### src/rtl/mem_port_arbiter.sv
// mem_port_arbiter
//   Shares one single-word backing-memory port between the instruction-cache
//   refill path (I side, LINE_WORDS-word line reads) and the CPU data path
//   (D side, single read or write). One transaction is in flight at a time.
//   Simultaneous requests are resolved round-robin (FAIR=1) or D-first (FAIR=0).
//
// Ports
//   clk, rst              clock, synchronous active-high reset
//   i_req/i_addr          I-side line request (level) and line address
//   i_qdata/i_ready       assembled line and one-cycle completion pulse
//   d_req/d_we/d_addr/
//   d_wdata/d_mode        D-side request, direction, address, data, access mode
//   d_rdata/d_ready       registered read data and one-cycle completion pulse
//   mem_valid/mem_we/
//   mem_addr/mem_wdata/
//   mem_mode              backing-memory request, held until mem_ack
//   mem_ack/mem_rdata     memory completion and read data (same cycle)

// One word of the refill line; cleared on reset so a partial line never
// survives a reset.
module lineWordReg (
  input  logic        clk,
  input  logic        rst,
  input  logic        we,
  input  logic [31:0] d,
  output logic [31:0] q
);
  always_ff @(posedge clk) begin
    if (rst)     q <= '0;
    else if (we) q <= d;
  end
endmodule

module mem_port_arbiter #(
  parameter int                LINE_WORDS = 4,
  parameter int                MMD_W      = 2,
  parameter logic [MMD_W-1:0]  MODE_WORD  = '0,
  parameter int                FAIR       = 1
) (
  input  logic                     clk,
  input  logic                     rst,
  input  logic                     i_req,
  input  logic [31:0]              i_addr,
  output logic [32*LINE_WORDS-1:0] i_qdata,
  output logic                     i_ready,
  input  logic                     d_req,
  input  logic                     d_we,
  input  logic [31:0]              d_addr,
  input  logic [31:0]              d_wdata,
  input  logic [MMD_W-1:0]         d_mode,
  output logic [31:0]              d_rdata,
  output logic                     d_ready,
  output logic                     mem_valid,
  output logic                     mem_we,
  output logic [31:0]              mem_addr,
  output logic [31:0]              mem_wdata,
  output logic [MMD_W-1:0]         mem_mode,
  input  logic                     mem_ack,
  input  logic [31:0]              mem_rdata
);
  localparam int BW  = $clog2(LINE_WORDS);
  localparam int OFF = BW + 2;
  localparam logic [BW-1:0] LAST_BEAT = BW'(LINE_WORDS - 1);

  typedef enum logic [1:0] {IDLE, D_ACC, I_BEAT, DONE} state_t;

  typedef struct packed {
    logic             we;
    logic [31:0]      addr;
    logic [31:0]      wdata;
    logic [MMD_W-1:0] mode;
  } memReq_t;

  state_t  state, stateNxt;
  memReq_t reqQ, reqNxt;
  logic    memValidQ, memValidNxt;
  logic [BW-1:0] beatQ, beatNxt;
  logic    lastGrantD, lastGrantDNxt;   // 0 = I was granted last
  logic    iReadyQ, iReadyNxt, dReadyQ, dReadyNxt;
  logic [31:0] dRdataQ, dRdataNxt;
  logic [LINE_WORDS-1:0] wordWe;
  logic [LINE_WORDS-1:0][31:0] lineQ;
  logic    grantD, grantI;
  logic    unusedBits;

  // Offset bits inside the line are ignored by design.
  assign unusedBits = ^i_addr[OFF-1:0];

  function automatic logic [31:0] lineAddr(input logic [31:0] base, input logic [BW-1:0] b);
    return {base[31:OFF], b, 2'b00};
  endfunction

  // Tie-break: D wins unless round-robin says it was served last.
  assign grantD = d_req && (!i_req || (FAIR == 0) || !lastGrantD);
  assign grantI = i_req && !grantD;

  // State register
  always_ff @(posedge clk) begin
    if (rst) state <= IDLE;
    else     state <= stateNxt;
  end

  // Next-state logic
  always_comb begin
    stateNxt = state;
    case (state)
      IDLE:    if (grantD)      stateNxt = D_ACC;
               else if (grantI) stateNxt = I_BEAT;
      D_ACC:   if (mem_ack) stateNxt = DONE;
      I_BEAT:  if (mem_ack && beatQ == LAST_BEAT) stateNxt = DONE;
      DONE:    stateNxt = IDLE;
      default: stateNxt = IDLE;
    endcase
  end

  // Output next values; everything leaves through registers. The memory
  // request for a grant is loaded on the grant edge so mem_valid is high in
  // the first cycle of D_ACC / I_BEAT.
  always_comb begin
    reqNxt        = reqQ;
    memValidNxt   = memValidQ;
    beatNxt       = beatQ;
    lastGrantDNxt = lastGrantD;
    iReadyNxt     = 1'b0;
    dReadyNxt     = 1'b0;
    dRdataNxt     = dRdataQ;
    wordWe        = '0;
    case (state)
      IDLE: begin
        if (grantD) begin
          memValidNxt   = 1'b1;
          reqNxt        = '{we: d_we, addr: d_addr, wdata: d_wdata, mode: d_mode};
          lastGrantDNxt = 1'b1;
        end else if (grantI) begin
          memValidNxt   = 1'b1;
          reqNxt        = '{we: 1'b0, addr: lineAddr(i_addr, '0), wdata: 32'h0, mode: MODE_WORD};
          beatNxt       = '0;
          lastGrantDNxt = 1'b0;
        end
      end
      D_ACC: begin
        if (mem_ack) begin
          memValidNxt = 1'b0;
          dReadyNxt   = 1'b1;
          if (!reqQ.we) dRdataNxt = mem_rdata;
        end
      end
      I_BEAT: begin
        if (mem_ack) begin
          wordWe[beatQ] = 1'b1;
          if (beatQ == LAST_BEAT) begin
            memValidNxt = 1'b0;
            iReadyNxt   = 1'b1;
          end else begin
            // Next beat issues straight away; back-to-back acks are legal.
            beatNxt     = beatQ + 1'b1;
            reqNxt.addr = lineAddr(i_addr, beatQ + 1'b1);
          end
        end
      end
      default: ;
    endcase
  end

  // Output registers
  always_ff @(posedge clk) begin
    if (rst) begin
      reqQ       <= '0;
      memValidQ  <= 1'b0;
      beatQ      <= '0;
      lastGrantD <= 1'b0;
      iReadyQ    <= 1'b0;
      dReadyQ    <= 1'b0;
      dRdataQ    <= '0;
    end else begin
      reqQ       <= reqNxt;
      memValidQ  <= memValidNxt;
      beatQ      <= beatNxt;
      lastGrantD <= lastGrantDNxt;
      iReadyQ    <= iReadyNxt;
      dReadyQ    <= dReadyNxt;
      dRdataQ    <= dRdataNxt;
    end
  end

  // Line assembly: one register per word, written by its beat.
  for (genvar k = 0; k < LINE_WORDS; k++) begin : gLine
    lineWordReg uWord (
      .clk (clk),
      .rst (rst),
      .we  (wordWe[k]),
      .d   (mem_rdata),
      .q   (lineQ[k])
    );
  end

  assign i_qdata   = lineQ;
  assign i_ready   = iReadyQ;
  assign d_rdata   = dRdataQ;
  assign d_ready   = dReadyQ;
  assign mem_valid = memValidQ;
  assign mem_we    = reqQ.we;
  assign mem_addr  = reqQ.addr;
  assign mem_wdata = reqQ.wdata;
  assign mem_mode  = reqQ.mode;
endmodule

### config.mk
export PLATFORM = ihp-sg13g2
export DESIGN_NAME = mem_port_arbiter
export DESIGN_NICKNAME = d
export VERILOG_FILES = /design/src/rtl/mem_port_arbiter.sv
export SDC_FILE = /design/constraint.sdc
export NUM_CORES = 1
export LEC_CHECK = 0
export BUFFER_PORTS_ARGS = -buffer_cell sg13g2_buf_4
export CELL_PAD_IN_SITES_DETAIL_PLACEMENT = 2
export CELL_PAD_IN_SITES_GLOBAL_PLACEMENT = 2
export CORE_MARGIN = 20
export CORE_UTILIZATION = 36
export CTS_CLUSTER_SIZE = 8
export DETAILED_ROUTE_END_ITERATION = 16
export MAX_ROUTING_LAYER = Metal4
export PLACE_DENSITY_LB_ADDON = 0.1
export SKIP_LAST_GASP = 1
export SYNTH_ARGS = -nofsm -noshare
export SYNTH_HDL_FRONTEND = slang
export SYNTH_SLANG_ARGS = --single-unit
### constraint.sdc
create_clock -name clk -period 1.9 [get_ports clk]
set_input_delay 0.095 -clock clk [delete_from_list [all_inputs] [get_ports clk]]
set_output_delay 0.095 -clock clk [all_outputs]
set_load 0.01 [all_outputs]
; Yosys cells after proc, flatten, opt, wreduce, memory -nomap -nowiden
; Cells that the tools add are included.
[word_totals]
regBits = 235
word_cells = 83
out_inout_bits = 230
[op_classes]
n_addsub = 1
muxes = 29
eq_ne = 12
magnitude_cmp = 2
bitwise_logic = 4
reduce_logical = 20
[ops]
columns = cell, count
row1 = $mux W67, 2
row2 = $mux W32, 2
row3 = $pmux W32 S2, 1
row4 = $mux W2, 8
row5 = $ne A2 B2 Y1 const B, 7
row6 = $mux W1, 10
row7 = $reduce_and A5 Y1, 2
row8 = $mux W4, 2
row9 = $pmux W2 S4, 1
row10 = $eq A2 B2 Y1 const B, 3
row11 = $reduce_and A3 Y1, 2
row12 = $logic_and A1 B1 Y1, 4
row13 = $not A1 Y1, 4
row14 = $pmux W2 S2, 1
row15 = $reduce_and A4 Y1, 1
row16 = $reduce_bool A2 Y1, 2
row17 = $logic_not A1 Y1, 3
row18 = $lt A2 B3 Y1 const B, 1
row19 = $ne A3 B3 Y1 const B, 1
row20 = $pmux W1 S3, 1
row21 = $reduce_bool A3 Y1, 1
row22 = $reduce_or A3 Y1, 1
row23 = $add A2 B1 Y2 const B, 1
row24 = $demux W1 S2, 1
row25 = 6 further kinds, 6

; Logic depth before layout (Yosys ltp)
; Gate-level depths: netlist (run 1).
[logic_depth]
ltp_word = 8
depth_mapped = 9
depth_no_buf = 5

; Modules after synthesis
; A second synthesis (run 1) with hierarchy kept.
[hier_totals]
cells_unflattened = 1048
area_unflattened_um2 = 20891.5
[modules_own_cells]
columns = module, instances, cells_each, area_per_inst_um2, seq_area_each_um2
row1 = lineWordReg, 4, 140, 2834.1, 1567.6
row2 = mem_port_arbiter, 1, 488, 9555.1, 5241.8

; Worst setup path before layout (run 1)
; No wires, ideal clock.
[synth_path]
path_type = register to register
from = register state[1]
to = register gLine[0].uWord.q[10]
path_slack_ns = 0.788
path_stages_with_launch = 9
t_required_ns = 1.772
setup_ns = 0.128
n_path_buf = 3
period_less_slack_ns = 1.112
arrival_ns = 0.983
path_cell_list = dfrbpq_1 > buf_16 > nand2_2 > or2_1 > buf_8 > nor3_2 > buf_8 > nand2_2 > a21oi_2
[synth_via]
elab_chain_len = 2
[synth_lines]
columns = item, line_no
row1 = start: declaration, 74  ; state_t state, stateNxt;
row2 = start signal: assignment, 100  ; else state <= stateNxt;
row3 = $eq A2 B2 Y1, 128  ; case (state)
row4 = $mux W4, 128
row5 = end signal: assignment, 29  ; if (rst) q <= '0;
row6 = end signal: assignment, 30  ; else if (we) q <= d;
row7 = end: declaration, 26  ; output logic [31:0] q
; No other way between the ends.
; A chain may end at the register's enable or synchronous reset.

; Worst setup path in the final report (run 1)
[layout_path]
from = register state[0]
to = register reqQ (netlist bit mem_addr[5])
[layout_via]
elab_chain_len = 3
[layout_lines]
columns = item, line_no
row1 = $eq A2 B2 Y1 / $logic_not A2 Y1 (equally long branches), 128
row2 = $ne A2 B2 Y1 (no source line) (tied with other cells), -
row3 = $reduce_and A4 Y1 (no source line), -
row4 = end signal: assignment, 176  ; reqQ <= reqNxt;
row5 = end: declaration, 75  ; memReq_t reqQ, reqNxt;
; Several ways; a longest one is shown, not always the timed one.

==> metrics.txt, run 1 <==
# TYPE chip_impl_metric gauge
chip_impl_info{name="result_of_the_run",value="finished, final reports clean"} 1
chip_impl_metric{name="yosys_warnings",unit=""} 1
chip_impl_metric{name="die_area",unit="um2"} 72800
chip_impl_metric{name="post-synth-top-area-fraction",unit="%"} 60.6
chip_impl_metric{name="numClockSinks",unit=""} 235
chip_impl_metric{name="avgViaCountPerCell",unit=""} 5.25
chip_impl_metric{name="timing.critical_path.required",unit="ns"} 2.07
chip_impl_metric{name="clkSlewWorstSetupHoldPaths",unit="ns"} 0.03
chip_impl_metric{name="switching_power_share_of_the_total",unit="%"} 17.6
chip_impl_info{name="cell_type_with_the_highest_aggregate_area_in_the_netlist",value="dfrbpq_1"} 1
chip_impl_metric{name="dr.pass1.iters",unit=""} 4
chip_impl_metric{name="clock_tree.htree_level_count",unit=""} 3
chip_impl_metric{name="place.port_buffers",unit=""} 361
chip_impl_metric{name="crit_fanout",unit=""} 8
chip_impl_metric{name="fraction_of_layout_instances_using_a_drive_strength_above_1",unit="%"} 27.1
chip_impl_info{name="yosysMostFrequentCell",value="nand2_1"} 1
chip_impl_metric{name="timing.slew.headroom",unit="%"} 81.5
chip_impl_info{name="criticalPathCategory",value="reg2reg"} 1
chip_impl_metric{name="ys_seq_elements",unit=""} 235
chip_impl_metric{name="drv_fanout",unit=""} 0
chip_impl_metric{name="power_switching",unit="W"} 0.00222
chip_impl_metric{name="cp.arrival",unit="ns"} 1.71
chip_impl_metric{name="grt_first_pass_wirelength",unit="um"} 88400
chip_impl_metric{name="ant_nets",unit=""} 0
chip_impl_info{name="root_buffer",value="buf_8"} 1
chip_impl_metric{name="setup_total_negative_slack",unit="ns"} 0
chip_impl_metric{name="clock_latency",unit="ns"} 0.29
chip_impl_metric{name="seq_power_share",unit="%"} 55.7
chip_impl_metric{name="worst_ir_drop_vdd",unit="mV"} 26.4
chip_impl_metric{name="holdWs",unit="ns"} 0.0285
chip_impl_metric{name="sequential_to_total_area_share_from_yosys_stat",unit="%"} 60.6
chip_impl_metric{name="detail_route.wl_per_cell",unit="um"} 33.8
chip_impl_metric{name="track_usage",unit="%"} 14.8
chip_impl_info{name="postSynth.topFlopCell",value="dfrbpq_1"} 1
chip_impl_metric{name="routed-via-count",unit=""} 9377
chip_impl_metric{name="placeableCoreArea",unit="um2"} 52000
chip_impl_metric{name="p_per_area",unit="nW/um2"} 441
chip_impl_metric{name="finalNetCount",unit=""} 1921
chip_impl_metric{name="number_of_antenna_violations_at_the_first_check_in_global_routing",unit=""} 0
chip_impl_metric{name="amount_of_wire_on_metal4_after_detailed_routing",unit="um"} 615
chip_impl_metric{name="totalWireLength",unit="um"} 60300
chip_impl_metric{name="comb_power_share",unit="%"} 9.5
chip_impl_info{name="worstSetupEndpointType",value="flip-flop"} 1
chip_impl_info{name="setup.worst_path.start_class",value="flip-flop"} 1
chip_impl_metric{name="drc",unit=""} 0
chip_impl_info{name="yosys-top-cells-area",value="dfrbpq_1 61%, nand2_1 11%, a21oi_1 6.6%"} 1
chip_impl_metric{name="power.static_leakage",unit="nW"} 1650
chip_impl_metric{name="finClkSkew",unit="ns"} 0.00633
chip_impl_metric{name="finalCritPeriodShare",unit="%"} 81.0
chip_impl_metric{name="gr-total-overflow",unit=""} 0
chip_impl_metric{name="ios",unit=""} 366
chip_impl_metric{name="metal3RoutedLength",unit="um"} 25300
chip_impl_metric{name="fp.dieH",unit="um"} 270
chip_impl_metric{name="final.min_clock_period",unit="ns"} 1.54
chip_impl_info{name="clock_tree_from_tritoncts",value="built"} 1
chip_impl_metric{name="synthDistinctLibCells",unit=""} 29
chip_impl_metric{name="die_width",unit="um"} 270
chip_impl_metric{name="final-setup-viol-count",unit=""} 0
chip_impl_metric{name="timing_hold_violations_final",unit=""} 0
chip_impl_metric{name="drt-metal2-wl",unit="um"} 34300
chip_impl_metric{name="drv.max_cap_violation_count",unit=""} 0
chip_impl_metric{name="timing.critical_path.slowest_cell_delay",unit="ns"} 0.28
chip_impl_info{name="critical-path-slowest-cell",value="and3_1"} 1
chip_impl_info{name="worst_path_most_repeated_cell",value="buf_2"} 1
chip_impl_metric{name="slew_violations",unit=""} 0
chip_impl_info{name="routed.top_layer",value="Metal4"} 1
chip_impl_metric{name="share_clk_of_total_power",unit="%"} 34.8
chip_impl_metric{name="gpl.final_weighted_congestion",unit=""} 0.731
chip_impl_metric{name="first_global_vias",unit=""} 10642
chip_impl_info{name="cell_by_cell_trace_of_the_critical_path",value="buf_2 > nand2b_1 > and3_1 > buf_2 > buf_1 > mux2_1 > nor2b_1 > nor2_1"} 1
chip_impl_metric{name="synth.cell_area",unit="um2"} 19000
chip_impl_info{name="worstHoldPathType",value="in2reg"} 1
chip_impl_metric{name="fmax",unit="MHz"} 650
chip_impl_info{name="synth.top_cells.by_count",value="299 x nand2_1, 235 x dfrbpq_1, 139 x a21oi_1, 71 x nor2_1, 35 x a22oi_1"} 1
chip_impl_metric{name="tritoncts.num_buffers",unit=""} 39
chip_impl_metric{name="worst_pin_slew",unit="ns"} 0.463
chip_impl_metric{name="post-dp-hpwl",unit="um"} 45700
chip_impl_metric{name="synthesis.instances",unit=""} 1051
chip_impl_metric{name="holdBufCountCts",unit=""} 66
chip_impl_metric{name="internal-power",unit="W"} 0.0104
chip_impl_metric{name="cts-resized-gates",unit=""} 0
chip_impl_metric{name="placement_rows",unit=""} 60
chip_impl_metric{name="antenna_cells",unit=""} 0
chip_impl_metric{name="post-cts-setup-buffer-count",unit=""} 0
chip_impl_metric{name="synth.avg_cell_area",unit="um2"} 18.1
chip_impl_metric{name="drt_first_iter_violations",unit=""} 360
chip_impl_metric{name="maximum_number_of_pins_on_one_net_before_global_route_repair",unit=""} 9
chip_impl_metric{name="taps",unit=""} 0
chip_impl_metric{name="cts.path.max_buffers",unit=""} 3
chip_impl_info{name="rsz0062_at_grt",value="no"} 1
chip_impl_metric{name="starting_density",unit="%"} 36.5
chip_impl_metric{name="syn2layout_area_growth",unit="%"} 50.9
[per-layer routing]
layer   GRT usage, %  vias to the layer above
Metal3          15.9                       60
Metal2          28.2                     4423
Metal5             -                        -
Metal1             -                     4894
Metal4             0                        0
[sequential cells by signal, summed over array words and instances, names as in the netlist]
signal	cells
gLine.uWord.q	128
d_rdata	32
mem_addr	32
mem_wdata	32
beatQ	2
mem_mode	2
state	2
d_ready	1
i_ready	1
lastGrantD	1
mem_valid	1
mem_we	1
[layout by cell type, fill, tap and decap left out, drive strengths merged]
master / n
nand2: 330
or3: 1
nand3: 1
nor3: 4
and2: 1
mux2: 30
nand4: 1
a221oi: 2
and3: 2
nor2b: 30
or2: 6
buf: 519
inv: 5
o21ai: 34
dlygate4sd3: 67
nand2b: 4
a22oi: 35
dfrbpq: 235
tiehi: 235
nor2: 75
a21oi: 169
[power by group through the flow]
stage	Combinational, W	Clock, W	Sequential [W]
final	0.00120	0.00441	0.00704
after global routing	0.00130	0.00463	0.00706
after CTS	0.00118	0.00445	0.00704
after detailed placement	0.00108	0	0.00710
after global placement	0.00106	0	0.00709
after floorplan	0.000495	0	0.00711
[final timing paths]
path	cells after the start	start	to	slack (ns)
worst max-delay path	8	state[0]	mem_addr[5]	0.36
worst min-delay path	3	d_wdata[4]	mem_wdata[4]	0.03
worst max register to register	8	state[0]	mem_addr[5]	0.36
worst min register to register	2	gLine[3].uWord.q[18]	gLine[3].uWord.q[18]	0.30
[cell type report]
type	count	area, um2
clock buffers	42	1710
fillers	3111	23400
inverters	5	27.2
multi-input cells	725	6510
flip-flops and latches	235	11500
tie cells	235	1710
repair buffers	544	7210
[worst max-delay path: cells and delay by family (launching register included)]
kind / cells / cell delay (ns)
and+or+nand+nor: 4 / 0.50
buffers and inverters: 3 / 0.48
DFF: 1 / 0.26
muxes: 1 / 0.18
[stage by stage]
step	power, W	util (%)	area [um2]	instances	setup WS (ns)
final	0.0126	55.1	28700	1786	0.362
after global routing	0.0130	55.1	28700	1786	0.233
after CTS	0.0127	55.1	28700	1785	0.368
after detailed placement	0.00818	49.7	25900	1677	0.397
after global placement	0.00815	49.7	25900	1677	0.455
after floorplan	0.00760	-	20700	1285	0.788
[logic make-up after synthesis]
group | count (synthesis) | share of synthesized area [%]
and+or+nand+nor | 455 | 18.7
other | 1 | 0.0382
AOI/OAI and AO/OA | 240 | 12.7
muxes | 30 | 2.86
DFF | 235 | 60.6
buffers and inverters | 90 | 5.14
Power figures use the tool's default switching activity.
==> inputs of run 2 (changes only) <==
--- a/config.mk
+++ b/config.mk
@@ -9,7 +9,7 @@
 export CELL_PAD_IN_SITES_DETAIL_PLACEMENT = 2
 export CELL_PAD_IN_SITES_GLOBAL_PLACEMENT = 2
 export CORE_MARGIN = 20
-export CORE_UTILIZATION = 36
+export CORE_UTILIZATION = 34
 export CTS_CLUSTER_SIZE = 8
 export DETAILED_ROUTE_END_ITERATION = 16
 export MAX_ROUTING_LAYER = Metal4
==> constraint.sdc (replaced) <==
create_clock -name clk -period 1.5 [get_ports clk]
set_input_delay 0.075 -clock clk [delete_from_list [all_inputs] [get_ports clk]]
set_output_delay 0.075 -clock clk [all_outputs]
set_load 0.01 [all_outputs]
==> run 2 against run 1 <==
Compared with the run above:
- sequential power rose by 27%
- clock skew rose by 0.0031 ns
- total power rose by 27%
- register-to-register slack got worse by 0.23 ns
- largest power group unchanged
==> metrics.txt, run 2 (same netlist as run 1, synthesis figures left out) <==
# TYPE chip_impl_metric gauge
chip_impl_metric{name="metal3RoutedLength",unit="um"} 25100
chip_impl_metric{name="cp.arrival",unit="ns"} 1.54
chip_impl_metric{name="ios",unit=""} 366
chip_impl_metric{name="timing.critical_path.slowest_cell_delay",unit="ns"} 0.22
chip_impl_metric{name="timing_hold_violations_final",unit=""} 0
chip_impl_metric{name="tritoncts.num_buffers",unit=""} 39
chip_impl_metric{name="placeableCoreArea",unit="um2"} 54500
chip_impl_info{name="hold_path.startpoint",value="d_addr[0]"} 1
chip_impl_metric{name="die_width",unit="um"} 276
chip_impl_metric{name="finalNetCount",unit=""} 1933
chip_impl_metric{name="numClockSinks",unit=""} 235
chip_impl_metric{name="number_of_antenna_violations_at_the_first_check_in_global_routing",unit=""} 0
chip_impl_metric{name="syn2layout_area_growth",unit="%"} 52.5
chip_impl_metric{name="timing.critical_path.required",unit="ns"} 1.67
chip_impl_metric{name="seq_cell_area",unit="um2"} 11500
chip_impl_metric{name="post-dp-hpwl",unit="um"} 45800
chip_impl_metric{name="routed-via-count",unit=""} 9375
chip_impl_metric{name="largest_reg_flops",unit=""} 128
chip_impl_info{name="mostFrequentLayoutCells",value="370 x buf_4, 299 x nand2_1, 235 x dfrbpq_1, 235 x tiehi, 139 x a21oi_1"} 1
chip_impl_info{name="rsz0062_at_grt",value="no"} 1
chip_impl_info{name="worstHoldPathType",value="in2reg"} 1
chip_impl_metric{name="placement_rows",unit=""} 61
chip_impl_info{name="r2r-end",value="mem_addr[7]"} 1
chip_impl_metric{name="final.min_clock_period",unit="ns"} 1.37
chip_impl_metric{name="drc",unit=""} 0
chip_impl_metric{name="crit_fanout",unit=""} 8
chip_impl_metric{name="combined_area_of_the_multi_input_logic_cells",unit="um2"} 6510
chip_impl_metric{name="worst-r2r-setup-slack",unit="ns"} 0.13
chip_impl_metric{name="place.port_buffers",unit=""} 361
chip_impl_info{name="clock_tree_from_tritoncts",value="built"} 1
chip_impl_metric{name="antenna_cells",unit=""} 0
chip_impl_metric{name="dr.pass1.iters",unit=""} 4
chip_impl_info{name="routed.top_layer",value="Metal4"} 1
chip_impl_info{name="result_of_the_run",value="finished, final reports clean"} 1
chip_impl_metric{name="fp.dieH",unit="um"} 276
chip_impl_metric{name="timing.slew.headroom",unit="%"} 87.1
chip_impl_info{name="critical-path-slowest-cell",value="dfrbpq_1"} 1
chip_impl_metric{name="worst_ir_drop_vdd",unit="mV"} 14.5
chip_impl_metric{name="starting_density",unit="%"} 34.9
chip_impl_metric{name="gr-total-overflow",unit=""} 0
chip_impl_metric{name="die_area",unit="um2"} 76400
chip_impl_metric{name="drt-metal2-wl",unit="um"} 34900
chip_impl_metric{name="p_per_area",unit="nW/um2"} 555
chip_impl_metric{name="power.static_leakage",unit="nW"} 1790
chip_impl_metric{name="total_of_fill_cells_in_the_finished_design",unit=""} 3300
chip_impl_info{name="crit_family",value="buffers and inverters"} 1
chip_impl_metric{name="reg2reg_depth",unit=""} 9
chip_impl_metric{name="cts.path.max_buffers",unit=""} 3
chip_impl_info{name="final_common_cell",value="buf_4"} 1
chip_impl_info{name="worstSetupEndpointType",value="flip-flop"} 1
chip_impl_metric{name="clock_tree.htree_level_count",unit=""} 3
chip_impl_metric{name="avgViaCountPerCell",unit=""} 5.21
chip_impl_metric{name="clkSlewWorstSetupHoldPaths",unit="ns"} 0.03
chip_impl_metric{name="ant_nets",unit=""} 0
chip_impl_info{name="largest_register_by_flop_count",value="gLine.uWord.q"} 1
chip_impl_metric{name="setup_total_negative_slack",unit="ns"} 0
chip_impl_metric{name="fraction_of_layout_instances_using_a_drive_strength_above_1",unit="%"} 28.5
chip_impl_metric{name="worst_pin_slew",unit="ns"} 0.323
chip_impl_metric{name="first_global_vias",unit=""} 10670
chip_impl_info{name="cell_by_cell_trace_of_the_critical_path",value="buf_1 > inv_1 > a21oi_1 > nor3_1 > buf_2 > buf_2 > buf_2 > nor2b_1 > nor2_1"} 1
chip_impl_metric{name="totalWireLength",unit="um"} 60300
chip_impl_metric{name="clock_latency",unit="ns"} 0.29
chip_impl_metric{name="detail_route.wl_per_cell",unit="um"} 33.5
chip_impl_metric{name="post-place-cells",unit=""} 1688
chip_impl_metric{name="grt_first_pass_wirelength",unit="um"} 88400
chip_impl_metric{name="taps",unit=""} 0
chip_impl_info{name="worst_hold_path.endpoint",value="mem_addr[0]"} 1
chip_impl_metric{name="track_usage",unit="%"} 14.1
chip_impl_metric{name="amount_of_wire_on_metal4_after_detailed_routing",unit="um"} 315
chip_impl_info{name="worst_path_most_repeated_cell",value="buf_2"} 1
chip_impl_metric{name="slew_violations",unit=""} 0
chip_impl_metric{name="final-setup-viol-count",unit=""} 0
chip_impl_metric{name="hold_depth",unit=""} 4
chip_impl_metric{name="fin_cells",unit=""} 1798
chip_impl_metric{name="maximum_number_of_pins_on_one_net_before_global_route_repair",unit=""} 9
chip_impl_metric{name="drv_fanout",unit=""} 0
chip_impl_info{name="crit-reg2reg-launch",value="state[1]"} 1
chip_impl_metric{name="gpl.final_weighted_congestion",unit=""} 0.728
chip_impl_metric{name="drv.max_cap_violation_count",unit=""} 0
chip_impl_metric{name="fmax",unit="MHz"} 730
chip_impl_info{name="criticalPathCategory",value="reg2reg"} 1
chip_impl_info{name="root_buffer",value="buf_8"} 1
chip_impl_metric{name="finClkSkew",unit="ns"} 0.00941
chip_impl_metric{name="critPathBufInv",unit=""} 5
chip_impl_metric{name="drt_first_iter_violations",unit=""} 331
chip_impl_info{name="setup.worst_path.start_class",value="flip-flop"} 1
chip_impl_metric{name="finalCritPeriodShare",unit="%"} 91.3
[run 2: per-layer routing]
layer	vias up	GRT usage, %
Metal1	4919	-
Metal2	4395	26.6
Metal3	61	15.3
Metal4	0	0.0225
Metal5	-	-
[run 2: final cells by class]
class	instances	area share, %
Multi-Input combinational cell	725	22.5
Sequential cell	235	39.7
Clock buffer	42	5.90
Inverter	5	0.0939
Tie cell	235	5.88
Timing Repair Buffer	556	25.9
[run 2: worst reg2reg max path: cells and delay by family, from the launching register on]
family,cells,stage delay [ns]
buf+inv,5,0.62
simple gates,3,0.35
flops,1,0.22
compound gates,1,0.05
[run 2: metrics by stage]
step | hold WS [ns] | cell area (um2) | setup WS, ns | power [W] | util (%)
after floorplan | 0.174 | 20700 | 0.388 | 0.00963 | -
after global placement | 0.268 | 26200 | 0.201 | 0.0104 | 48.0
after detailed placement | 0.274 | 26200 | 0.138 | 0.0104 | 48.0
after CTS | 0.00766 | 29000 | 0.133 | 0.0161 | 53.2
after global routing | 0.0109 | 29000 | 0.0117 | 0.0165 | 53.2
final | 0.0270 | 29000 | 0.130 | 0.0161 | 53.2
[run 2: power by group]
group	internal [W]	switching, W	total, W
logic	0.000790	0.000769	0.00156
registers	0.00882	0.000108	0.00892
clock network	0.00363	0.00196	0.00559
total	0.0132	0.00283	0.0161
[run 2: how the worst max path moves through the flow]
stage / cells past startpoint / endpoint / slack, ns / from
after floorplan: 8 / gLine[0].uWord.q[10] / 0.39 / state[1]
after global placement: 9 / mem_addr[26] / 0.20 / state[1]
after detailed placement: 9 / mem_addr[30] / 0.14 / state[1]
after CTS: 7 / d_rdata[15] / 0.13 / state[0]
after global routing: 9 / mem_addr[12] / 0.01 / state[1]
final: 9 / mem_addr[7] / 0.13 / state[1]
[run 2: repair_timing]
item,in CTS,in global routing
endpoints found under the setup margin,0,7
setup buffers,0,0
hold buffers,68,0
resized for setup,0,2
hold endpoints to repair,194,0
